==> config.mk <==
export PLATFORM = asap7
export DESIGN_NAME = if_id_pipe
export DESIGN_NICKNAME = d
export VERILOG_FILES = /design/src/rtl/if_id_pipe.sv
export SDC_FILE = /design/constraint.sdc
export NUM_CORES = 1
export LEC_CHECK = 0
export ABC_CLOCK_PERIOD_IN_PS = 490
export BUFFER_PORTS_ARGS = -buffer_cell BUFx2_ASAP7_75t_R
export CAP_MARGIN = 20
export CORE_MARGIN = 1
export CORE_UTILIZATION = 47
export CORNER = WC
export DETAILED_ROUTE_END_ITERATION = 8
export MAX_ROUTING_LAYER = M5
export PLACE_DENSITY = 0.79
export SLEW_MARGIN = 10
export SYNTH_ARGS = -nofsm -noshare
export SYNTH_HDL_FRONTEND = slang
export SYNTH_SLANG_ARGS = --single-unit
==> constraint.sdc <==
# times in ps, capacitances in fF
create_clock -name clk -period 490 [get_ports clk]
set_input_delay 49 -clock clk [delete_from_list [all_inputs] [get_ports clk]]
set_output_delay 49 -clock clk [all_outputs]
set_load 2 [all_outputs]
==> src/rtl/if_id_pipe.sv <==
// IF/ID pipeline register for the five-stage CPU.
// Captures the fetched instruction, its PC and PC+4 once per cycle. It stalls
// fetch on a load-use hazard against EX and squashes the fetched instruction
// when the PC is redirected. It also keeps saturating stall and flush counters.
//
// Ports:
//   clk, clr              rising-edge clock, synchronous active-high reset
//   if_inst/if_pc/if_pc4  fetch-stage instruction, PC, PC+4
//   pcsource              next-PC select from decode (nonzero = redirect)
//   ex_m2reg/ex_wreg/ex_rd  EX-stage load flag, regfile write flag, dest reg
//   pc_we                 PC write enable (0 holds fetch)
//   stall                 load-use stall; decode must inject a bubble
//   id_inst/id_pc/id_pc4  registered fetch outputs
//   id_valid              id_inst is a live instruction
//   id_rs/id_rt           source register fields of id_inst
//   stall_cnt/flush_cnt   saturating event counters
module if_id_pipe #(
  parameter bit          FLUSH_ON_BRANCH = 1'b1,
  parameter int unsigned CNT_W           = 16
) (
  input  logic             clk,
  input  logic             clr,
  input  logic [31:0]      if_inst,
  input  logic [31:0]      if_pc,
  input  logic [31:0]      if_pc4,
  input  logic [1:0]       pcsource,
  input  logic             ex_m2reg,
  input  logic             ex_wreg,
  input  logic [4:0]       ex_rd,
  output logic             pc_we,
  output logic             stall,
  output logic [31:0]      id_inst,
  output logic [31:0]      id_pc,
  output logic [31:0]      id_pc4,
  output logic             id_valid,
  output logic [4:0]       id_rs,
  output logic [4:0]       id_rt,
  output logic [CNT_W-1:0] stall_cnt,
  output logic [CNT_W-1:0] flush_cnt
);

  logic [31:0]      id_inst_q, id_inst_d;
  logic [31:0]      id_pc_q, id_pc_d;
  logic [31:0]      id_pc4_q, id_pc4_d;
  logic             id_valid_q, id_valid_d;
  logic [CNT_W-1:0] stall_cnt_q, stall_cnt_d;
  logic [CNT_W-1:0] flush_cnt_q, flush_cnt_d;

  logic [5:0] opcode;
  logic       uses_rs;
  logic       uses_rt;
  logic       hazard;
  logic       redirect;

  // Register-use decode of the instruction held in ID.
  always_comb begin
    opcode  = id_inst_q[31:26];
    uses_rs = !(opcode == 6'b000010 || opcode == 6'b000011);
    uses_rt = (opcode == 6'b000000) || (opcode == 6'b101011) ||
              (opcode == 6'b000100) || (opcode == 6'b000101);
  end

  // Load-use hazard: the load in EX produces a register that ID reads.
  // A bubble in ID (id_valid = 0) never stalls.
  always_comb begin
    hazard = id_valid_q && ex_m2reg && ex_wreg && (ex_rd != 5'd0) &&
             ((uses_rs && (ex_rd == id_inst_q[25:21])) ||
              (uses_rt && (ex_rd == id_inst_q[20:16])));
    redirect = FLUSH_ON_BRANCH && (pcsource != 2'b00);
  end

  // Update priority: stall > flush > load (reset is handled in the flop block).
  // A redirect during a stall is dropped because the stalled decode is not
  // committed, so it will be re-presented once the stall clears.
  always_comb begin
    id_inst_d   = id_inst_q;
    id_pc_d     = id_pc_q;
    id_pc4_d    = id_pc4_q;
    id_valid_d  = id_valid_q;
    stall_cnt_d = stall_cnt_q;
    flush_cnt_d = flush_cnt_q;
    if (hazard) begin
      if (stall_cnt_q != '1) begin
        stall_cnt_d = stall_cnt_q + CNT_W'(1);
      end
    end else if (redirect) begin
      id_inst_d  = '0;
      id_valid_d = 1'b0;
      id_pc_d    = if_pc;
      id_pc4_d   = if_pc4;
      if (flush_cnt_q != '1) begin
        flush_cnt_d = flush_cnt_q + CNT_W'(1);
      end
    end else begin
      id_inst_d  = if_inst;
      id_pc_d    = if_pc;
      id_pc4_d   = if_pc4;
      id_valid_d = 1'b1;
    end
  end

  always_ff @(posedge clk) begin
    if (clr) begin
      id_inst_q   <= '0;
      id_pc_q     <= '0;
      id_pc4_q    <= '0;
      id_valid_q  <= 1'b0;
      stall_cnt_q <= '0;
      flush_cnt_q <= '0;
    end else begin
      id_inst_q   <= id_inst_d;
      id_pc_q     <= id_pc_d;
      id_pc4_q    <= id_pc4_d;
      id_valid_q  <= id_valid_d;
      stall_cnt_q <= stall_cnt_d;
      flush_cnt_q <= flush_cnt_d;
    end
  end

  always_comb begin
    stall     = hazard;
    pc_we     = !hazard;
    id_inst   = id_inst_q;
    id_pc     = id_pc_q;
    id_pc4    = id_pc4_q;
    id_valid  = id_valid_q;
    id_rs     = id_inst_q[25:21];
    id_rt     = id_inst_q[20:16];
    stall_cnt = stall_cnt_q;
    flush_cnt = flush_cnt_q;
  end

endmodule

==> results of run 1 <==
-- worst max-delay path, stage by stage, from the launching register on --
cell and delay, ps:
DFFHQNx1 84, XNOR2x2 59, OR4x1 62, AO211x2 39, AO21x2 49, INVx5 17, BUFx2 29, BUFx6f 25
BUFx12f 30, BUFx6f 27, BUFx12f 23, OR2x2 26, OA211x2 39
-- per-stage QoR --
step	cells	hold slack [ps]	worst slack, ps
3_3_place_gp	1016	88.5	4.52
4_1_cts	1092	1.50	-43.1
5_1_grt	1143	0.0503	-58.9
3_5_place_dp	1016	90.0	0.698
2_1_floorplan	770	83.8	0.240
6_report	1143	5.98	-46.3
-- power breakdown --
part           switching (uW)  leakage [uW]  internal (uW)
clock                     110         0.130            194
combinational            30.2          1.39           42.4
sequential               2.87         0.351            252
-- synthesized netlist by cell type, drive strengths merged --
cell / count
OAI21: 20
OR2: 70
AND2: 33
NOR2: 7
BUF: 135
OR5: 11
AO21: 8
XNOR2: 9
AND5: 1
DFFHQN: 129
AO211: 1
INV: 133
AOI21: 7
NAND2: 4
AO31: 2
OA211: 77
AND3: 42
NOR3: 3
OR3: 21
OA21: 37
AOI211: 2
OR4: 17
XOR2: 1
-- layer usage --
metal	GRT usage [%]	wire length [um]
M3	18.7	1050
M4	2.99	202
M2	21.8	825
M5	5.82	170
M7	-	0
M6	-	0
-- flip-flops by register name, indices dropped and copies added (netlist names) --
signal     cells
stall_cnt     16
id_valid       1
flush_cnt     16
id_pc4        32
id_inst       32
id_pc         32
-- cells in the final DEF (no fill, tap or decap), types with 3 or more instances in the layout --
master	Yosys	layout
BUFx24	0	4
AOI21x1	7	7
BUFx12f	2	15
XNOR2x2	6	6
OR2x2	70	70
NAND2x1	4	4
AND2x2	33	33
OA211x2	77	77
INVx1	130	129
AO21x1	8	7
BUFx6f	2	15
INVx6	0	4
INVx3	1	4
BUFx10	0	17
OR5x1	11	11
OAI21x1	20	20
DFFHQNx1	129	129
OA21x2	37	37
XNOR2x1	3	3
AND3x1	42	42
OR4x1	17	17
BUFx2	121	342
OR3x1	21	21
NOR2x1	7	7
-- layout make-up --
| cell class | count | area, um^2 | area share (%) |
|---|---|---|---|
| well taps | 102 | 2.97 | 2.42 |
| clock inverters | 9 | 1.14 | 0.924 |
| inverters | 133 | 5.93 | 4.82 |
| clock buffers | 23 | 5.39 | 4.38 |
| flip-flops and latches | 129 | 37.6 | 30.6 |
| multi-input cells | 373 | 38.5 | 31.3 |
| repair buffers | 374 | 31.5 | 25.6 |
-- repair_timing --
item	CTS	global route
setup endpoints to repair	29	122
hold endpoints to repair	39	34
cloned	3	8
hold buffers	35	34
pin swaps	8	8
setup buffers	6	9
resized for setup	28	44
-- kinds of logic after synthesis --
family | count (synthesis)
AO/OA/AOI/OAI | 154
AND/OR/NAND/NOR | 209
flip-flops | 129
buffers and inverters | 268
XOR/XNOR | 10
-- worst paths after layout --
kind	depth (start not counted)	slack, ps	endpoint	start
worst min-delay path	3	6	id_pc4[16]	if_pc4[16]
worst max register to register	12	-46	id_pc4[11]	id_inst[17]
worst min register to register	1	90	stall_cnt[5]	stall_cnt[5]
worst max-delay path	12	-46	id_pc4[11]	id_inst[17]
==> results.py, run 1 <==
metrics = {
    "grt": {
        "first_global_vias": 6719,
        "grt_usage_pct": 13.0,
        "grt.overflow.total": 0,
        "grt_max_degree": 53,
        "grt_first_pass_wirelength_um": 3340,
    },
    "detailed_routing": {
        "avgRoutedWirePerCell_um": 1.97,
        "vias": 7397,
        "first_pass_iters": 3,
        "postRouteAntennaNets": 0,
        "viasPerCell": 6.47,
        "drt-total-wl_um": 2250,
        "drc": 0,
        "drt-initial-drc-count": 162,
    },
    "timing": {
        "fin_skew_ps": 8.47,
        "hold_viol": 0,
        "setup_viol": 124,
        "setup_slack_ps": -46.3,
        "fmax_mhz": 1860,
        "fin_crit_ps": 536,
        "worst_pin_slew_ps": 177,
        "rsz0062_at_grt": "yes",
        "tns_ps": -3475,
        "period_share_pct": 109,
        "timing.final.max_slew_violations": 0,
        "slew-limit-headroom_pct": 44.7,
    },
    "cells_and_area": {
        "finish.instance_area_um2": 123,
        "fin_nets": 1135,
        "fillers": 927,
        "area_delta_synth_final_pct": 33.1,
        "diodes": 0,
        "drive_above_1_share_pct": 61.4,
        "fin_util_pct": 63.9,
    },
    "die": {
        "io_pins": 248,
        "initial_core_util_pct": 48.0,
        "die_area_um2": 257,
        "die_x_um": 16.0,
        "fp.dieH_um": 16.0,
        "coreArea_um2": 193,
        "core.rowCount": 51,
    },
    "synth": {
        "synth_xor_area_share_pct": 1.78,
        "syn_avg_cell_area_um2": 0.120,
        "yosysTopAreaCell": "DFFHQNx1",
        "synth-simple-area-share_pct": 20.7,
        "synth_compound_area_share_pct": 19.1,
        "synthCells": 770,
        "synth_warnings": 1,
        "synth_seq_cells": 129,
        "yosysSeqAreaShare_pct": 40.7,
        "synth_comb_area_leader": "simple AND/OR/NAND/NOR gates",
        "netlist_area_um2": 92.5,
        "synth_fa_ha_area_share_pct": 0,
        "synth_cell_types": 30,
        "synthTopCellsByArea": "DFFHQNx1 (41%), OA211x2 (9.7%), BUFx2 (9.5%)",
        "yosysTopAreaCellShare_pct": 40.7,
        "synth_nets": 877,
    },
    "cts": {
        "tritoncts": "done",
        "htreeDepth": 4,
        "clk_pin_slew_ps": 23,
        "cts.sink_count": 129,
        "clkLatencyLatePin_ps": 123,
        "ctsRootBufferMaster": "BUFx4",
        "clock_path_buffers": 2,
        "numCtsBuffers": 17,
    },
    "outcome": {
        "failed_checks": "setup timing",
        "status": "finished, violations left",
    },
    "setup_path": {
        "worstPathArrival_ps": 635,
        "crit_type": "flip-flop to flip-flop",
        "crit_fanout": 8,
        "end_kind": "flip-flop",
        "worst_ep_required_time_ps": 589,
        "worstSetupStartpointType": "flip-flop",
    },
    "placement": {
        "globalplace.congestion": 0.570,
        "place_area_um2": 106,
        "post-dp-hpwl_um": 1520,
        "numPortBuffers": 247,
    },
    "power_and_ir_drop": {
        "vdd_drop_max_uv": 2420,
        "leakagePower_uw": 1.87,
        "total_power_uw": 634,
        "powerDensity_mw_per_mm2": 5150,
    },
    "job": {
        "cap_violations": 0,
    },
    "hold_path": {
        "min_path_type": "input pin to flip-flop",
    },
}
Note: power is estimated with default switching activity, not from simulation.
==> run 2: changes to the inputs <==
--- a/config.mk
+++ b/config.mk
@@ -8,7 +8,7 @@
 export ABC_CLOCK_PERIOD_IN_PS = 490
 export BUFFER_PORTS_ARGS = -buffer_cell BUFx2_ASAP7_75t_R
 export CAP_MARGIN = 20
-export CORE_MARGIN = 1
+export CORE_MARGIN = 1.2
 export CORE_UTILIZATION = 47
 export CORNER = WC
 export DETAILED_ROUTE_END_ITERATION = 8
==> run 2 against run 1 <==
The flow still finishes with violations (setup timing). Clock power decreased by 2%. Critical path depth down 5. Sequential power barely moved. Hold slack got worse by 0.21 ps. Clock-buffer cell count grew 3. Combinational power decreased by 5.8%. Worst setup slack better by 5.4 ps. Register-to-register slack better by 9 ps. Utilization fell by 1.8 points. Critical path type is now flip-flop to primary output. Largest power group unchanged.
==> results.py, run 2 (synthesized netlist as in run 1, its figures left out) <==
metrics = {
    "setup_path": {
        "worstSetupStartpointType": "flip-flop",
        "worst_ep_required_time_ps": 441,
        "crit_type": "flip-flop to primary output",
        "crit_fanout": 3,
        "worstPathArrival_ps": 482,
        "r2r_slack_ps": -37,
        "end_kind": "primary output",
    },
    "grt": {
        "grt.overflow.total": 0,
        "grtUsagem2_pct": 19.9,
        "busiest_layer": "M2",
        "first_global_vias": 6894,
        "grtUsagem4_pct": 3.21,
        "use_m3_pct": 18.5,
        "grt_max_degree": 46,
        "grt_first_pass_wirelength_um": 3320,
        "grt_usage_pct": 12.5,
    },
    "cts": {
        "ctsRootBufferMaster": "BUFx4",
        "cts.sink_count": 129,
        "clock_path_buffers": 2,
        "htreeDepth": 4,
        "clkLatencyLatePin_ps": 122,
        "tritoncts": "done",
        "clk_pin_slew_ps": 23,
        "numCtsBuffers": 17,
    },
    "die": {
        "die_area_um2": 270,
        "initial_core_util_pct": 48.2,
        "fp.dieH_um": 16.4,
        "coreArea_um2": 192,
        "core.rowCount": 51,
        "io_pins": 248,
        "die_x_um": 16.4,
    },
    "cells_and_area": {
        "fin_util_pct": 62.1,
        "fin_nets": 1109,
        "multi_input_area_um2": 38.4,
        "area_delta_synth_final_pct": 28.8,
        "drive_above_1_share_pct": 60.3,
        "fillers": 960,
        "diodes": 0,
        "final_common_cell": "BUFx2",
        "ff_latch_area_um2": 37.6,
        "layout_common_cells": "BUFx2 (316), INVx1 (129), DFFHQNx1 (129), OA211x2 (77), OR2x2 (70)",
    },
    "job": {
        "cap_violations": 0,
    },
    "detailed_routing": {
        "drt-initial-drc-count": 167,
        "postRouteAntennaNets": 0,
        "viasPerCell": 6.43,
        "drt-total-wl_um": 2200,
        "vias": 7187,
        "avgRoutedWirePerCell_um": 1.97,
        "drc": 0,
        "first_pass_iters": 4,
    },
    "power_and_ir_drop": {
        "powerDensity_mw_per_mm2": 5250,
        "leakagePower_uw": 1.76,
        "vdd_drop_max_uv": 2340,
    },
    "timing": {
        "rsz0062_at_grt": "yes",
        "period_share_pct": 108,
        "timing.final.max_slew_violations": 0,
        "fmax_mhz": 1880,
        "worst_pin_slew_ps": 182,
        "setup_slack_ps": -40.9,
        "hold_viol": 0,
        "fin_skew_ps": 8.05,
        "setup_viol": 124,
        "fin_crit_ps": 531,
        "slew-limit-headroom_pct": 43.3,
    },
    "placement": {
        "post-dp-hpwl_um": 1580,
        "numPortBuffers": 247,
        "globalplace.congestion": 0.570,
        "pre_cts_slack_ps": 2.89,
    },
    "outcome": {
        "status": "finished, violations left",
        "failed_checks": "setup timing",
    },
    "hold_path": {
        "min_path_type": "input pin to flip-flop",
    },
}
[run 2: repair_timing]
item,in CTS,in global routing
hold buffers,35,0
pin swaps,6,15
gates cloned,1,1
hold endpoints to repair,39,0
endpoints found under the setup margin,7,117
gates resized for setup,20,25
setup buffers,8,14
[run 2: worst max-delay path, stage by stage (launching register included)]
cell,delay [ps]
DFFHQNx1,90
XNOR2x1,38
OR3x1,49
OR4x1,59
AO21x2,57
INVx6,18
BUFx12f,24
BUFx6f,22
[run 2: path summary, 6_finish.rpt]
kind / end / start / cells past startpoint
setup / recovery: stall / id_inst[24] / 7
hold / removal: id_pc4[25] / if_pc4[25] / 3
setup reg to reg: stall_cnt[13] / id_inst[24] / 10
hold reg to reg: flush_cnt[15] / flush_cnt[15] / 1
[run 2: through the flow]
| step | instance area [um^2] | total power [uW] | hold WS, ps | setup TNS [ps] | instances |
|---|---|---|---|---|---|
| detailed placement | 107 | 328 | 90.1 | 0 | 1026 |
| global placement | 107 | 328 | 87.9 | 0 | 1026 |
| CTS | 117 | 627 | 3.10 | -2347 | 1102 |
| global route | 119 | 639 | 0.360 | -4327 | 1117 |
| finish | 119 | 625 | 5.77 | -2727 | 1117 |
| floorplan | 92.8 | 310 | 83.8 | 0 | 770 |
[run 2: layer usage]
layer | wire length, um | up-vias
M7 | 0 | -
M6 | 0 | 0
M5 | 203 | 0
M4 | 196 | 188
M3 | 1010 | 441
M2 | 788 | 3673
M1 | - | 2885
[run 2: area by class of cell]
type | count | area share [%]
multi-input combinational | 373 | 32.3
sequential | 129 | 31.6
timing repair buffer | 346 | 23.2
inverter | 133 | 5.00
clock buffer | 26 | 4.74
tap | 102 | 2.50
clock inverter | 6 | 0.490
timing repair inverter | 2 | 0.220
[run 2: where the power goes]
group / internal, uW / total [uW] / switching (uW)
clock: 196 / 299 / 103
combinational: 39.7 / 69.7 / 28.8
sequential: 253 / 256 / 2.84
==> run 3: changes to the inputs <==
--- a/config.mk
+++ b/config.mk
@@ -14,6 +14,7 @@
 export DETAILED_ROUTE_END_ITERATION = 8
 export MAX_ROUTING_LAYER = M5
 export PLACE_DENSITY = 0.79
+export SKIP_CTS_REPAIR_TIMING = 1
 export SLEW_MARGIN = 10
 export SYNTH_ARGS = -nofsm -noshare
 export SYNTH_HDL_FRONTEND = slang
==> run 3 against run 2 <==
The run still ends with setup timing unresolved. Clock-buffer cell count stayed put. Routed wire length grew 1.8%. Sequential power hardly changed. Design area is 1.6% higher. Non-clock buffer count up 14. Utilization increased by 1.0 points. Total power about the same. Global-route usage shrank 0.60 points. First-iteration DRC count grew 5.4%. Largest power group unchanged.
==> results.py, run 3 (synthesized netlist as in run 1, its figures left out) <==
metrics = {
    "cts": {
        "cts.sink_count": 129,
        "clkLatencyLatePin_ps": 123,
        "tritoncts": "done",
        "ctsRootBufferMaster": "BUFx4",
        "numCtsBuffers": 17,
        "htreeDepth": 4,
        "clk_pin_slew_ps": 23,
        "clock_path_buffers": 2,
    },
    "die": {
        "die_area_um2": 270,
        "fp.dieH_um": 16.4,
        "die_x_um": 16.4,
        "coreArea_um2": 192,
        "initial_core_util_pct": 48.2,
        "core.rowCount": 51,
        "io_pins": 248,
    },
    "outcome": {
        "failed_checks": "setup timing",
        "status": "finished, violations left",
    },
    "setup_path": {
        "worst_ep_required_time_ps": 441,
        "end_kind": "primary output",
        "worstPathArrival_ps": 501,
        "worstSetupStartpointType": "flip-flop",
        "crit_fanout": 6,
        "crit_type": "flip-flop to primary output",
    },
    "timing": {
        "fmax_mhz": 1820,
        "slew-limit-headroom_pct": 42.1,
        "worst_pin_slew_ps": 185,
        "timing.final.max_slew_violations": 0,
        "period_share_pct": 112,
        "rsz0062_at_grt": "yes",
        "fin_crit_ps": 550,
        "hold_viol": 0,
        "setup_slack_ps": -59.7,
        "setup_viol": 96,
        "fin_skew_ps": 8.59,
    },
    "placement": {
        "globalplace.congestion": 0.570,
        "pre_cts_slack_ps": 2.89,
        "numPortBuffers": 247,
        "post-dp-hpwl_um": 1580,
    },
    "cells_and_area": {
        "drive_above_1_share_pct": 60.8,
        "layout_common_cells": "BUFx2 (332), INVx1 (129), DFFHQNx1 (129), OA211x2 (77), OR2x2 (70)",
        "fin_util_pct": 63.1,
        "final_common_cell": "BUFx2",
        "fin_nets": 1123,
        "area_delta_synth_final_pct": 30.9,
        "diodes": 0,
    },
    "power_and_ir_drop": {
        "powerDensity_mw_per_mm2": 5160,
        "leakagePower_uw": 1.86,
        "vdd_drop_max_uv": 2350,
    },
    "detailed_routing": {
        "vias": 7219,
        "drt-initial-drc-count": 176,
        "avgRoutedWirePerCell_um": 1.98,
        "viasPerCell": 6.38,
        "drt-total-wl_um": 2240,
        "drc": 0,
        "postRouteAntennaNets": 0,
        "first_pass_iters": 3,
    },
    "grt": {
        "grt_usage_pct": 11.9,
        "grt_max_degree": 46,
        "grt_first_pass_wirelength_um": 3160,
        "grt.overflow.total": 0,
        "first_global_vias": 6618,
    },
    "hold_path": {
        "min_path_type": "input pin to flip-flop",
    },
    "job": {
        "cap_violations": 0,
    },
}
[run 3: metal layers]
layer  up-vias  global-route usage (%)  part of all wire, %  routed length (um)
M7           -                       -                    0                   0
M6           0                       -                    0                   0
M5           0                    5.54                  8.6                 193
M4         182                    3.06                  9.5                 212
M3         471                    17.2                   47                1050
M2        3655                    19.1                   35                 782
M1        2911                       -                    -                   -
[run 3: area by class of cell]
class	instances	area [um^2]
clock inverter	6	0.583
clock buffer	26	5.64
tap	102	2.97
inverter	133	5.95
timing repair buffer	360	29.7
multi-input combinational	373	38.4
timing repair inverter	2	0.146
fill	958	70.8
sequential	129	37.6
[run 3: where the power goes]
| part | internal, uW | switching (uW) |
|---|---|---|
| Clock | 196 | 103 |
| Sequential | 253 | 2.86 |
| Combinational | 39.7 | 29.0 |
[run 3: worst max-delay path: stages (launching register included)]
cell,delay [ps]
DFFHQNx1,85
XNOR2x2,60
OR4x1,62
AO211x2,40
AO21x2,56
INVx6,23
BUFx12f,27
BUFx6f,22
[run 3: worst paths after layout]
| path | startpoint | end | slack [ps] | depth (start not counted) |
|---|---|---|---|---|
| worst max register to register | id_inst[17] | id_inst[15] | -41 | 11 |
| worst min register to register | flush_cnt[15] | flush_cnt[15] | 90 | 1 |
| worst min-delay path | if_pc4[25] | id_pc4[25] | 5 | 3 |
| worst max-delay path | id_inst[17] | stall | -60 | 7 |
[run 3: per-stage QoR]
stage               instance area (um^2)  TNS [ps]  power [uW]  cells  hold slack, ps
finish                               121     -2614         625   1131            5.40
global route                         121     -3860         640   1131           0.300
CTS                                  113      -252         623   1058           -32.6
detailed placement                   107         0         328   1026            90.1
global placement                     107         0         328   1026            87.9
floorplan                           92.8         0         310    770            83.8
